===== src/rtl/tdm_demux.sv =====
// ============================================================================
// Module   : tdm_demux
// Brief    : TDM slot demultiplexer; reassembles framed slot beats into a
//            registered parallel word and monitors frame alignment.
// Revision : 1.0 - initial release
// ============================================================================
`default_nettype none

module tdm_demux #(
    parameter int CHANNELS = 4,
    parameter int SEL_W    = 2,
    parameter int WIDTH    = 1
) (
    input  logic                      clk,
    input  logic                      rst,
    input  logic                      in_valid,
    input  logic [WIDTH-1:0]          in_data,
    input  logic                      frame_sync,
    output logic [CHANNELS*WIDTH-1:0] out,
    output logic                      frame_valid,
    output logic [SEL_W-1:0]          select,
    output logic                      locked,
    output logic                      sync_err
);

    typedef enum logic [0:0] {
        HUNT   = 1'b0,
        LOCKED = 1'b1
    } state_t;

    localparam logic [SEL_W-1:0] c_LAST_SLOT = SEL_W'(CHANNELS - 1);
    localparam logic [SEL_W-1:0] c_SLOT0     = '0;
    localparam logic [SEL_W-1:0] c_SLOT1     = SEL_W'(1);

    state_t                      r_state;
    state_t                      w_state;
    logic [SEL_W-1:0]            r_sel;
    logic [SEL_W-1:0]            w_sel;
    logic [CHANNELS*WIDTH-1:0]   r_shadow;
    logic [CHANNELS*WIDTH-1:0]   w_shadow;
    logic [CHANNELS*WIDTH-1:0]   r_out;
    logic [CHANNELS*WIDTH-1:0]   w_out;
    logic                        r_fv;
    logic                        w_fv;
    logic                        r_err;
    logic                        w_err;

    always_ff @(posedge clk or posedge rst) begin
        if (rst) begin
            r_state  <= HUNT;
            r_sel    <= '0;
            r_shadow <= '0;
            r_out    <= '0;
            r_fv     <= 1'b0;
            r_err    <= 1'b0;
        end else begin
            r_state  <= w_state;
            r_sel    <= w_sel;
            r_shadow <= w_shadow;
            r_out    <= w_out;
            r_fv     <= w_fv;
            r_err    <= w_err;
        end
    end

    always_comb begin
        w_state  = r_state;
        w_sel    = r_sel;
        w_shadow = r_shadow;
        w_out    = r_out;
        w_fv     = 1'b0;
        w_err    = 1'b0;
        if (in_valid) begin
            case (r_state)
                HUNT: begin
                    if (frame_sync) begin
                        w_shadow[0 +: WIDTH] = in_data;
                        w_sel                = c_SLOT1;
                        w_state              = LOCKED;
                    end
                end
                LOCKED: begin
                    if (frame_sync) begin
                        // A sync mid-frame abandons the partial frame and restarts at slot 0.
                        w_err                = (r_sel != c_SLOT0);
                        w_shadow[0 +: WIDTH] = in_data;
                        w_sel                = c_SLOT1;
                    end else if (r_sel == c_SLOT0) begin
                        w_err   = 1'b1;
                        w_state = HUNT;
                    end else begin
                        w_shadow[int'(r_sel)*WIDTH +: WIDTH] = in_data;
                        w_sel = r_sel + c_SLOT1;
                        if (r_sel == c_LAST_SLOT) begin
                            // Final lane bypasses the shadow so it is not taken stale.
                            w_out = r_shadow;
                            w_out[(CHANNELS-1)*WIDTH +: WIDTH] = in_data;
                            w_fv  = 1'b1;
                        end
                    end
                end
                default: w_state = HUNT;
            endcase
        end
    end

    assign out         = r_out;
    assign frame_valid = r_fv;
    assign select      = r_sel;
    assign locked      = (r_state == LOCKED);
    assign sync_err    = r_err;

endmodule

`default_nettype wire


===== config.mk =====
export PLATFORM = asap7
export DESIGN_NAME = tdm_demux
export DESIGN_NICKNAME = d
export VERILOG_FILES = /design/src/rtl/tdm_demux.sv
export SDC_FILE = /design/constraint.sdc
export NUM_CORES = 1
export LEC_CHECK = 0
export BUFFER_PORTS_ARGS = -buffer_cell BUFx2_ASAP7_75t_R
export CAP_MARGIN = 20
export CORE_ASPECT_RATIO = 1.25
export CORE_MARGIN = 1
export CORE_UTILIZATION = 35
export CORNER = TC
export CTS_CLUSTER_SIZE = 30
export DETAILED_ROUTE_END_ITERATION = 16
export HOLD_SLACK_MARGIN = 6.0
export PLACE_DENSITY = 0.61
export SETUP_SLACK_MARGIN = 30.0
export SYNTH_ARGS = -nofsm -noshare
export SYNTH_HDL_FRONTEND = slang
export SYNTH_SLANG_ARGS = --single-unit

===== constraint.sdc =====
# times in ps, capacitances in fF
create_clock -name clk -period 354 [get_ports clk]
set_input_delay 17.7 -clock clk [delete_from_list [all_inputs] [get_ports clk]]
set_output_delay 17.7 -clock clk [all_outputs]
set_load 10 [all_outputs]

==> run_results.csv, run 1 <==
group,metric,value,unit
run_status,status,"finished clean",
clocking,cts_max_path_buffers,2,
route,wl_m3,70,µm
global_routing,grt_max_degree,13,
sta,rsz0062_at_grt,"no",
finish,final_core_util,51.7,%
synthesis,synthArstFlopShare,100,%
setup_path,critPathMaxFanout,5,
finish,drive_gt1_share,41.9,%
sta,final_max_slew_viol_count,0,
floorplanning,ios,14,
worst_hold_path,hp-class,"input port to async pin",
route,drtPass1Iterations,2,
power,vdd_drop_max,5.06,mV
synthesis,syn_area,8.24,µm²
sta,max_freq,4.80,GHz
clocking,cts_setup_buffers,0,
route,wl_m4,14,µm
route,drc,0,
synthesis,yosysSeqAreaShare,55.2,%
clocking,cts_sinks,12,
global_routing,track_usage,3.92,%
power,power.switching,78.5,µW
setup_path,cp_cell_sequence,"INVx1 -> BUFx2",
power,clockPowerShare,17.4,%
flow_run,max_cap_violations,0,
clocking,cts_tree,"built",
setup_path,cp-start-kind,"flip-flop",
clocking,clock_latency,41,ps
setup_path,crit_slowest_cell,"DFFASRHQNx1",
synthesis,yosys_most_used_dff,"DFFASRHQNx1",
sta,setup_tns,0,ps
finish,nets,92,
power,seqPwrFrac,36.0,%
clocking,clkSlewWorstSetupHoldPaths,24,ps
route,topRoutingLayerUsed,"M5",
synthesis,netlist.area_leader.share,55.2,%
synthesis,synthDistinctLibCells,17,
finish,n_antenna_cell,0,
floorplanning,die_y,7.42,µm
sta,worst_slew_pin_slew,98.4,ps
sta,min_period,208,ps
finish,syn_to_final_growth,37.3,%
floorplanning,dieWidth,6.34,µm
route,drt-total-wl,135,µm
placed_design,dp_cells,118,
setup_path,worst-path-buf-inv,2,
setup_path,critical_path_class,"flip-flop to primary output",
power,power.leakage,0.00726,µW
floorplanning,core,21.9,µm²
clocking,cts_buffers,3,
sta,relSlewSlack,69.3,%
setup_path,worstPathArrival,191,ps
power,swShare,43.6,%
setup_path,endpoint_kind,"primary output",
setup_path,worstPathRequired,336,ps
floorplanning,die_area,47.1,µm²
clocking,cts-resized-gates,0,
floorplanning,row_count,19,
sta,finalHoldViolations,0,
route,ant_nets,0,
synthesis,ys.warnings.count,1,
synthesis,avgSynthCellArea,0.147,µm²
global_routing,grt_pass1_wl,235,µm
floorplanning,initial_utilization,37.6,%
setup_path,crit_family,"flip-flops",
power,pwr_density_cell,15900,mW/mm²
clocking,htree_levels,1,
synthesis,yosysTopAreaCell,"DFFASRHQNx1",
sta,setup_viol_count_final,0,
route,vias,545,
power,p_total,180,µW
power,intPower,102,µW
sta,finClkSkew,3.57,ps
placed_design,place_congestion,0.492,
synthesis,synth_cells,56,
finish,fillers,122,
global_routing,grt_pass1_vias,558,
route,avgRoutedWirePerCell,1.09,µm
synthesis,ys_top_cells_by_area,"DFFASRHQNx1 (55%), AND2x2 (5.3%), AO21x1 (5.3%)",
synthesis,synth.most_common_cell,"DFFASRHQNx1",
power,pwr-share-comb,46.6,%
placed_design,hpwl,111,µm
route,via_per_inst,4.40,
clocking,cts-root-buf,"BUFx2",
route,wl_m2,45,µm
placed_design,numPortBuffers,13,
setup_path,cpPeakStageDelay,75,ps
sta,period_share,58.9,%
synthesis,ys_ff_latch,12,
synthesis,netlist_top_cells_count,"DFFASRHQNx1 (12), INVx1 (9), AND2x2 (5), AO21x1 (5)",
route,drt_iter0_markers,2,
global_routing,grt.overflow.total,0,
finish,instances_no_fill,124,
[power by group through the flow]
| stage | combinational (µW) | sequential (µW) | clock, µW |
|---|---|---|---|
| 2_1_floorplan | 69.6 | 64.9 | 0 |
| 3_3_place_gp | 83.7 | 66.5 | 0 |
| 3_5_place_dp | 84.2 | 66.6 | 0 |
| 4_1_cts | 84.8 | 65.4 | 32.0 |
| 5_1_grt | 87.0 | 66.3 | 33.2 |
| 6_report | 84.0 | 65.0 | 31.3 |
[flip-flops by register name (all words and copies together) (netlist names)]
signal and cells:
frame_valid 1, locked 1, out 4, r_shadow 3
select 2, sync_err 1
[final timing paths]
kind,start,end,slack [ps],cells past startpoint
min,rst,sync_err$_DFF_PP0_,11,3
max,select[0]$_DFFE_PP0P_,select[0],146,2
min in group clk,in_valid,select[1]$_DFFE_PP0P_,11,3
max reg2reg,select[0]$_DFFE_PP0P_,out[1]$_DFFE_PP0P_,146,3
min reg2reg,r_shadow[2]$_DFFE_PP0P_,out[2]$_DFFE_PP0P_,60,1
max in group asynchronous,rst,locked$_DFFE_PP0P_,318,3
[stage by stage]
step	setup slack [ps]	instance area (µm²)	hold WS (ps)
floorplan	135	8.72	21.3
finish	146	11.3	10.7
CTS	145	11.3	10.4
detailed placement	146	10.8	44.9
global placement	149	10.8	44.1
global route	140	11.3	10.3
[routing by layer]
layer / vias to the layer above / track usage, %
M7: - / 0
M6: 0 / 0
M5: 0 / 2.20
M4: 7 / 2.35
M3: 21 / 8.02
M2: 294 / 6.68
M1: 223 / -
[final cells by class]
cell class / instances / area, µm² / area share, %
sequential: 12 / 4.55 / 40.2
multi-input combinational: 31 / 3.05 / 26.9
timing repair buffer: 15 / 1.09 / 9.66
tap: 38 / 1.11 / 9.79
inverter: 12 / 0.598 / 5.28
clock buffer: 4 / 0.394 / 3.48
tie: 12 / 0.525 / 4.64
[cells in the final DEF, fill, tap and decap left out]
cell / Yosys / routed
OAI21x1: 1 / 1
OR5x2: 2 / 2
XNOR2x2: 1 / 1
OA21x2: 4 / 4
INVx2: 2 / 2
INVx4: 1 / 1
BUFx8: 0 / 1
OR3x1: 1 / 1
AOI21x1: 3 / 3
NOR2x1: 2 / 2
AO21x1: 5 / 5
AND3x1: 1 / 1
TIEHIx1: 1 / 12
INVx1: 9 / 9
BUFx2: 0 / 18
DFFASRHQNx1: 12 / 12
NAND2x1: 4 / 4
OR2x2: 2 / 2
AND2x2: 5 / 5
[tightest hold or removal path, cell delays in order]
cell   delay [ps]
BUFx2          15
BUFx2          17
INVx1          40
[what timing repair did]
action,in CTS,in global routing
endpoints found under the hold margin,15,0
hold buffers,2,0
setup endpoints to repair,0,0
[logic make-up after synthesis]
kind of cell              share of synthesized area, %
buffers and inverters                             7.26
DFF                                               55.2
other                                            0.531
AOI/OAI and AO/OA                                 15.9
and+or+nand+nor                                   19.1
xor gates and xnor gates                          1.95
Power figures use the tool's default switching activity.
==> run 2: changes to the inputs <==
Clock period 354 ps to 210 ps, I/O delays scaled along.
==> run 2 against run 1 <==
  * Sequential cell count did not move
  * Sequential power rose by 66%
  * Sequential share of layout area fell by 3.1 points
  * Die area did not move
  * Total power rose by 74%
  * Non-clock buffer count rose by 7
==> run_results.csv, run 2 (synthesis gave the netlist of run 1 again) <==
group,metric,value,unit
run_status,status,"finished clean",
setup_path,reg2regPathDepth,5,
finish,syn_to_final_growth,48.8,%
clocking,cts_tree,"built",
worst_hold_path,hp-class,"input port to async pin",
setup_path,worstReg2RegStart,"select[1]$_DFFE_PP0P_",
placed_design,dp_cells,121,
power,intPower,176,µW
setup_path,critPathMaxFanout,3,
placed_design,dp_slack,10.8,ps
clocking,htree_levels,1,
sta,setup_viol_count_final,0,
setup_path,worstPathRequired,236,ps
placed_design,hpwl,116,µm
power,power.leakage,0.00903,µW
route,drt-total-wl,148,µm
power,pwr_density_cell,25600,mW/mm²
sta,relSlewSlack,68.2,%
placed_design,place_congestion,0.497,
sta,finClkSkew,2.68,ps
route,drt_iter0_markers,1,
setup_path,crit_slowest_cell,"DFFASRHQNx1",
sta,whs,6.45,ps
floorplanning,initial_utilization,37.6,%
finish,n_antenna_cell,0,
setup_path,critical_path_class,"flip-flop to flip-flop",
global_routing,grt_max_degree,13,
setup_path,crit_family,"simple AND/OR/NAND/NOR gates",
route,via_per_inst,4.52,
setup_path,cp-start-kind,"flip-flop",
finish,fillers,144,
power,clockPowerShare,11.3,%
clocking,cts_max_path_buffers,2,
sta,min_period,197,ps
setup_path,crit_cells,5,
finish,layout_commonest_cell,"BUFx2",
sta,period_share,93.7,%
floorplanning,dieWidth,6.34,µm
clocking,cts-root-buf,"BUFx2",
power,p_total,314,µW
clocking,cts_sinks,12,
global_routing,track_usage,4.08,%
power,power.switching,138,µW
global_routing,grt_pass1_vias,612,
setup_path,endpoint_kind,"flip-flop",
route,ant_nets,0,
placed_design,numPortBuffers,13,
setup_path,worst-path-buf-inv,2,
finish,nets,99,
sta,worst_slack,13.2,ps
floorplanning,die_y,7.42,µm
route,avgRoutedWirePerCell,1.14,µm
power,vdd_drop_max,7.09,mV
finish,instances_no_fill,130,
sta,worst_slew_pin_slew,102,ps
sta,max_freq,5.08,GHz
global_routing,grt_pass1_wl,245,µm
finish,layout.cells.most_common_list,"BUFx2 (17), DFFASRHQNx1 (12), TIEHIx1 (12), INVx1 (7)",
finish,largest_reg_flops,4,
clocking,cts_buffers,3,
route,vias,587,
finish,drive_gt1_share,47.8,%
floorplanning,die_area,47.1,µm²
setup_path,worstPathArrival,223,ps
clocking,clock_latency,40,ps
sta,finalHoldViolations,0,
setup_path,crit_start,"select[1]$_DFFE_PP0P_",
setup_path,cpPeakStageDelay,62,ps
clocking,clkSlewWorstSetupHoldPaths,21,ps
floorplanning,core,21.9,µm²
floorplanning,ios,14,
power,seqPwrFrac,34.6,%
flow_run,max_cap_violations,0,
route,drtPass1Iterations,2,
power,swShare,44.0,%
sta,rsz0062_at_grt,"yes",
setup_path,cp_cell_sequence,"BUFx3 -> INVx3 -> OR5x2 -> NAND2x1 -> OA21x2",
power,pwr-share-comb,54.1,%
floorplanning,row_count,19,
global_routing,grt.overflow.total,0,
sta,final_max_slew_viol_count,0,
route,drc,0,
-- run 2: cell count changes in the layout (fill, tap and decap cells not counted), moves of 2 or more --
cell,before,now
AND2x2,5,3
INVx3,0,2
BUFx3,0,5
BUFx6f,0,2
AND2x4,0,2
INVx1,9,7
-- run 2: power groups by stage --
| stage | logic (µW) | registers, µW | clock network (µW) |
|---|---|---|---|
| CTS | 162 | 109 | 36.1 |
| finish | 170 | 108 | 35.4 |
| floorplan | 118 | 111 | 0 |
| detailed placement | 152 | 110 | 0 |
| global route | 175 | 110 | 37.9 |
| global placement | 152 | 110 | 0 |
-- run 2: layout make-up --
class	instances	area (µm²)	share of cell area (%)
Multi-Input combinational cell	31	3.16	25.8
Tie cell	12	0.525	4.28
Clock buffer	3	0.219	1.78
Inverter	12	0.685	5.59
Timing Repair Buffer	22	2.01	16.4
Tap cell	38	1.11	9.04
Sequential cell	12	4.55	37.1
-- run 2: path summary, 6_finish.rpt --
check | slack [ps] | endpoint
setup / recovery | 13 | r_shadow[1]$_DFFE_PP0P_
min in group clk | 8 | sync_err$_DFF_PP0_
hold / removal | 6 | sync_err$_DFF_PP0_
max in group asynchronous | 180 | out[2]$_DFFE_PP0P_
setup reg to reg | 13 | r_shadow[1]$_DFFE_PP0P_
hold reg to reg | 60 | out[1]$_DFFE_PP0P_
-- run 2: layer usage --
metal  global-route usage [%]  wire [µm]  share of wire (%)
M7                          0          0                  0
M6                          0          0                  0
M5                       2.11          6                4.1
M4                       2.00         10                6.8
M3                       8.81         79                 53
M2                       6.97         53                 36
-- run 2: tightest hold or removal path, delay by kind of cell --
| family | cells | cell delay (ps) |
|---|---|---|
| buf+inv | 3 | 73 |
-- run 2: metrics by stage --
stage	util [%]	area, µm²	setup TNS, ps
floorplan	-	8.78	-0.144
global placement	50.7	11.1	0
detailed placement	50.7	11.1	0
CTS	54.6	11.9	0
global route	56.0	12.3	0
finish	56.0	12.3	0
-- run 2: what timing repair did --
item,in CTS,in global routing
pin swaps,2,1
setup buffers,2,1
endpoints found under the setup margin,11,14
hold buffers,3,0
resized for setup,8,3
endpoints found under the hold margin,17,0
==> run 3: changes to the inputs <==
Settings changed: ABC_AREA from default to 1, CORE_UTILIZATION 35 to 50, PLACE_DENSITY 0.61 to 0.77.
==> run 3 against run 2 <==
  * Clock skew increased by 0.97 ps
  * Via count increased by 31%
  * Non-clock buffer count increased by 10
  * Cell area increased by 29%
  * Sequential power increased by 5%
  * First-iteration DRC count increased to 6.0 times the previous value
  * Clock power increased by 51%
  * Synthesized cell count increased by 36%
  * Wire length increased by 41%
  * Clock-buffer cell count increased by 1
  * Sequential cell count unchanged
  * Setup slack improved by 2.1 ps
  * Critical path type unchanged
==> run_results.csv, run 3 <==
group,metric,value,unit
finish,syn_to_final_growth,48.3,%
synthesis,avgSynthCellArea,0.141,µm²
finish,layout_commonest_cell,"BUFx2",
global_routing,grt_pass1_wl,340,µm
finish,n_antenna_cell,0,
synthesis,ys_ff_latch,12,
setup_path,reg2regPathDepth,6,
sta,relSlewSlack,68.3,%
power,vdd_drop_max,9.03,mV
sta,setup_tns,0,ps
setup_path,critical_path_class,"flip-flop to flip-flop",
worst_hold_path,min_path_cells,3,
setup_path,worstPathRequired,234,ps
synthesis,syn_area,10.7,µm²
sta,final_max_slew_viol_count,0,
synthesis,yosysSeqAreaShare,42.6,%
synthesis,ys_top_cells_by_area,"DFFASRHQNx1 (43%), NOR2x2 (8.2%), AOI21x1 (6.5%)",
finish,instances_no_fill,158,
global_routing,grt_pass1_vias,801,
global_routing,grt.overflow.total,0,
synthesis,netlist.area_leader.share,42.6,%
clocking,clkSlewWorstSetupHoldPaths,25,ps
floorplanning,initial_utilization,53.6,%
power,pwr_density_cell,29800,mW/mm²
setup_path,endpoint_kind,"flip-flop",
route,wl_m4,14,µm
synthesis,synth_cells,76,
power,power.leakage,0.0115,µW
sta,setup_viol_count_final,0,
setup_path,critPathMaxFanout,4,
sta,worst_slew_pin_slew,101,ps
finish,drive_gt1_share,50.8,%
synthesis,synthDistinctLibCells,20,
clocking,clock_latency,42,ps
placed_design,dp_cells,137,
route,vias,769,
flow_run,max_cap_violations,0,
sta,rsz0062_at_grt,"yes",
synthesis,yosysTopAreaCell,"DFFASRHQNx1",
sta,whs,11.8,ps
setup_path,worstReg2RegStart,"select[0]$_DFFE_PP0P_",
route,wl_m2,66,µm
synthesis,yosys_most_used_dff,"DFFASRHQNx1",
global_routing,grt_max_degree,13,
synthesis,synthArstFlopShare,100,%
synthesis,ys.warnings.count,1,
setup_path,worstPathArrival,219,ps
finish,layout.cells.most_common_list,"BUFx2 (17), DFFASRHQNx1 (12), TIEHIx1 (12), BUFx3 (12)",
clocking,cts_sinks,12,
route,drt-total-wl,209,µm
sta,finClkSkew,3.64,ps
placed_design,place_congestion,0.504,
setup_path,cp_cell_sequence,"BUFx6f -> NAND2x2 -> BUFx3 -> AOI21x1 -> NAND2x1 -> NAND2x2",
route,avgRoutedWirePerCell,1.32,µm
floorplanning,dieWidth,6.14,µm
floorplanning,ios,14,
sta,min_period,195,ps
route,drc,0,
clocking,htree_levels,1,
setup_path,crit_family,"flip-flops",
setup_path,crit_slowest_cell,"DFFASRHQNx1",
route,ant_nets,0,
setup_path,reg2reg_to,"select[1]$_DFFE_PP0P_",
placed_design,dp_slack,2.32,ps
floorplanning,row_count,18,
synthesis,synth.most_common_cell,"DFFASRHQNx1",
sta,max_freq,5.14,GHz
clocking,cts_tree,"built",
worst_hold_path,whs_endpoint,"sync_err$_DFF_PP0_",
worst_hold_path,min_from,"frame_sync",
finish,nets,128,
setup_path,r2r_slack,15,ps
setup_path,cpPeakStageDelay,68,ps
route,wl_m3,118,µm
route,drt_iter0_markers,6,
placed_design,hpwl,128,µm
power,p_total,472,µW
sta,worst_slack,15.3,ps
setup_path,worst-path-buf-inv,2,
route,drtPass1Iterations,2,
setup_path,cp-start-kind,"flip-flop",
sta,period_share,92.7,%
synthesis,netlist_top_cells_count,"DFFASRHQNx1 (12), INVx1 (10), NAND2x1 (8)",
worst_hold_path,hp-class,"input port to flip-flop",
floorplanning,die_area,44.0,µm²
sta,finalHoldViolations,0,
floorplanning,core,19.9,µm²
clocking,cts_max_path_buffers,2,
run_status,status,"finished clean",
floorplanning,die_y,7.17,µm
setup_path,crit_top_cell,"NAND2x2",
placed_design,numPortBuffers,13,
finish,largest_reg_flops,4,
route,via_per_inst,4.87,
clocking,cts-root-buf,"BUFx2",
global_routing,track_usage,6.67,%
clocking,cts_buffers,3,
[run 3: changes by cell type in the layout (fill, tap and decap cells not counted), moves of 3 or more]
| cell | before | now |
|---|---|---|
| AOI21x1 | 3 | 6 |
| OA21x2 | 4 | 0 |
| NAND2x1 | 4 | 7 |
| BUFx6f | 2 | 5 |
| NOR2x1 | 2 | 5 |
| INVx2 | 1 | 7 |
| NOR2x2 | 0 | 7 |
| NAND2x2 | 0 | 5 |
| BUFx3 | 5 | 12 |
| AND4x1 | 0 | 4 |
[run 3: what timing repair did]
| item | 4_1_cts | 5_1_grt |
|---|---|---|
| endpoints found under the hold margin | 16 | 0 |
| pin swaps | 8 | 3 |
| gates resized for setup | 11 | 3 |
| hold buffers | 4 | 0 |
| endpoints found under the setup margin | 14 | 13 |
| setup buffers | 9 | 4 |
[run 3: final cells by class]
type                       instances  area, µm²
timing repair buffer              32       3.06
inverter                          18       1.04
fill                             100       4.10
clock buffer                       4      0.394
sequential                        12       4.55
tap                               36       1.05
multi-input combinational         44       5.23
tie                               12      0.525
[run 3: worst max path at each step]
| stage | cells after the start | slack, ps | startpoint | to |
|---|---|---|---|---|
| finish | 6 | 15 | select[0]$_DFFE_PP0P_ | select[1]$_DFFE_PP0P_ |
| global route | 6 | 10 | select[0]$_DFFE_PP0P_ | select[1]$_DFFE_PP0P_ |
| CTS | 6 | 20 | select[0]$_DFFE_PP0P_ | select[1]$_DFFE_PP0P_ |
| detailed placement | 5 | 2 | select[0]$_DFFE_PP0P_ | select[0]$_DFFE_PP0P_ |
| global placement | 5 | 5 | select[0]$_DFFE_PP0P_ | select[1]$_DFFE_PP0P_ |
| floorplan | 5 | 6 | locked$_DFFE_PP0P_ | select[1]$_DFFE_PP0P_ |
[run 3: logic make-up after synthesis]
family	count (synthesis)	share of synthesized area, %
buffers and inverters	19	10.4
xor gates and xnor gates	1	1.50
AOI/OAI and AO/OA	10	10.1
DFF	12	42.6
and+or+nand+nor	33	35.1
other	1	0.409
[run 3: per-layer routing]
metal  part of all wire, %  track usage [%]
M2                      32             11.1
M3                      56             15.0
M4                     6.7             1.93
M5                     4.3             4.37
M6                       0                0
M7                       0                0
[run 3: report_power, final]
group          internal (µW)  switching, µW  total (µW)  leakage, µW
sequential              95.4           17.4         113      0.00199
clock                   30.5           23.1        53.6     0.000443
combinational            121            184         305      0.00906
total                    247            224         472       0.0115
[run 3: worst reg2reg max path, stage by stage (launching register included)]
cell and delay [ps]:
DFFASRHQNx1 68, BUFx6f 26, NAND2x2 13, BUFx3 21
AOI21x1 18, NAND2x1 17, NAND2x2 14
[run 3: through the flow]
stage / instance area (µm²) / utilization, %
after floorplan: 11.3 / -
after global placement: 13.3 / 66.9
after detailed placement: 13.3 / 66.9
after CTS: 15.3 / 76.6
after global routing: 15.8 / 79.5
final: 15.8 / 79.5
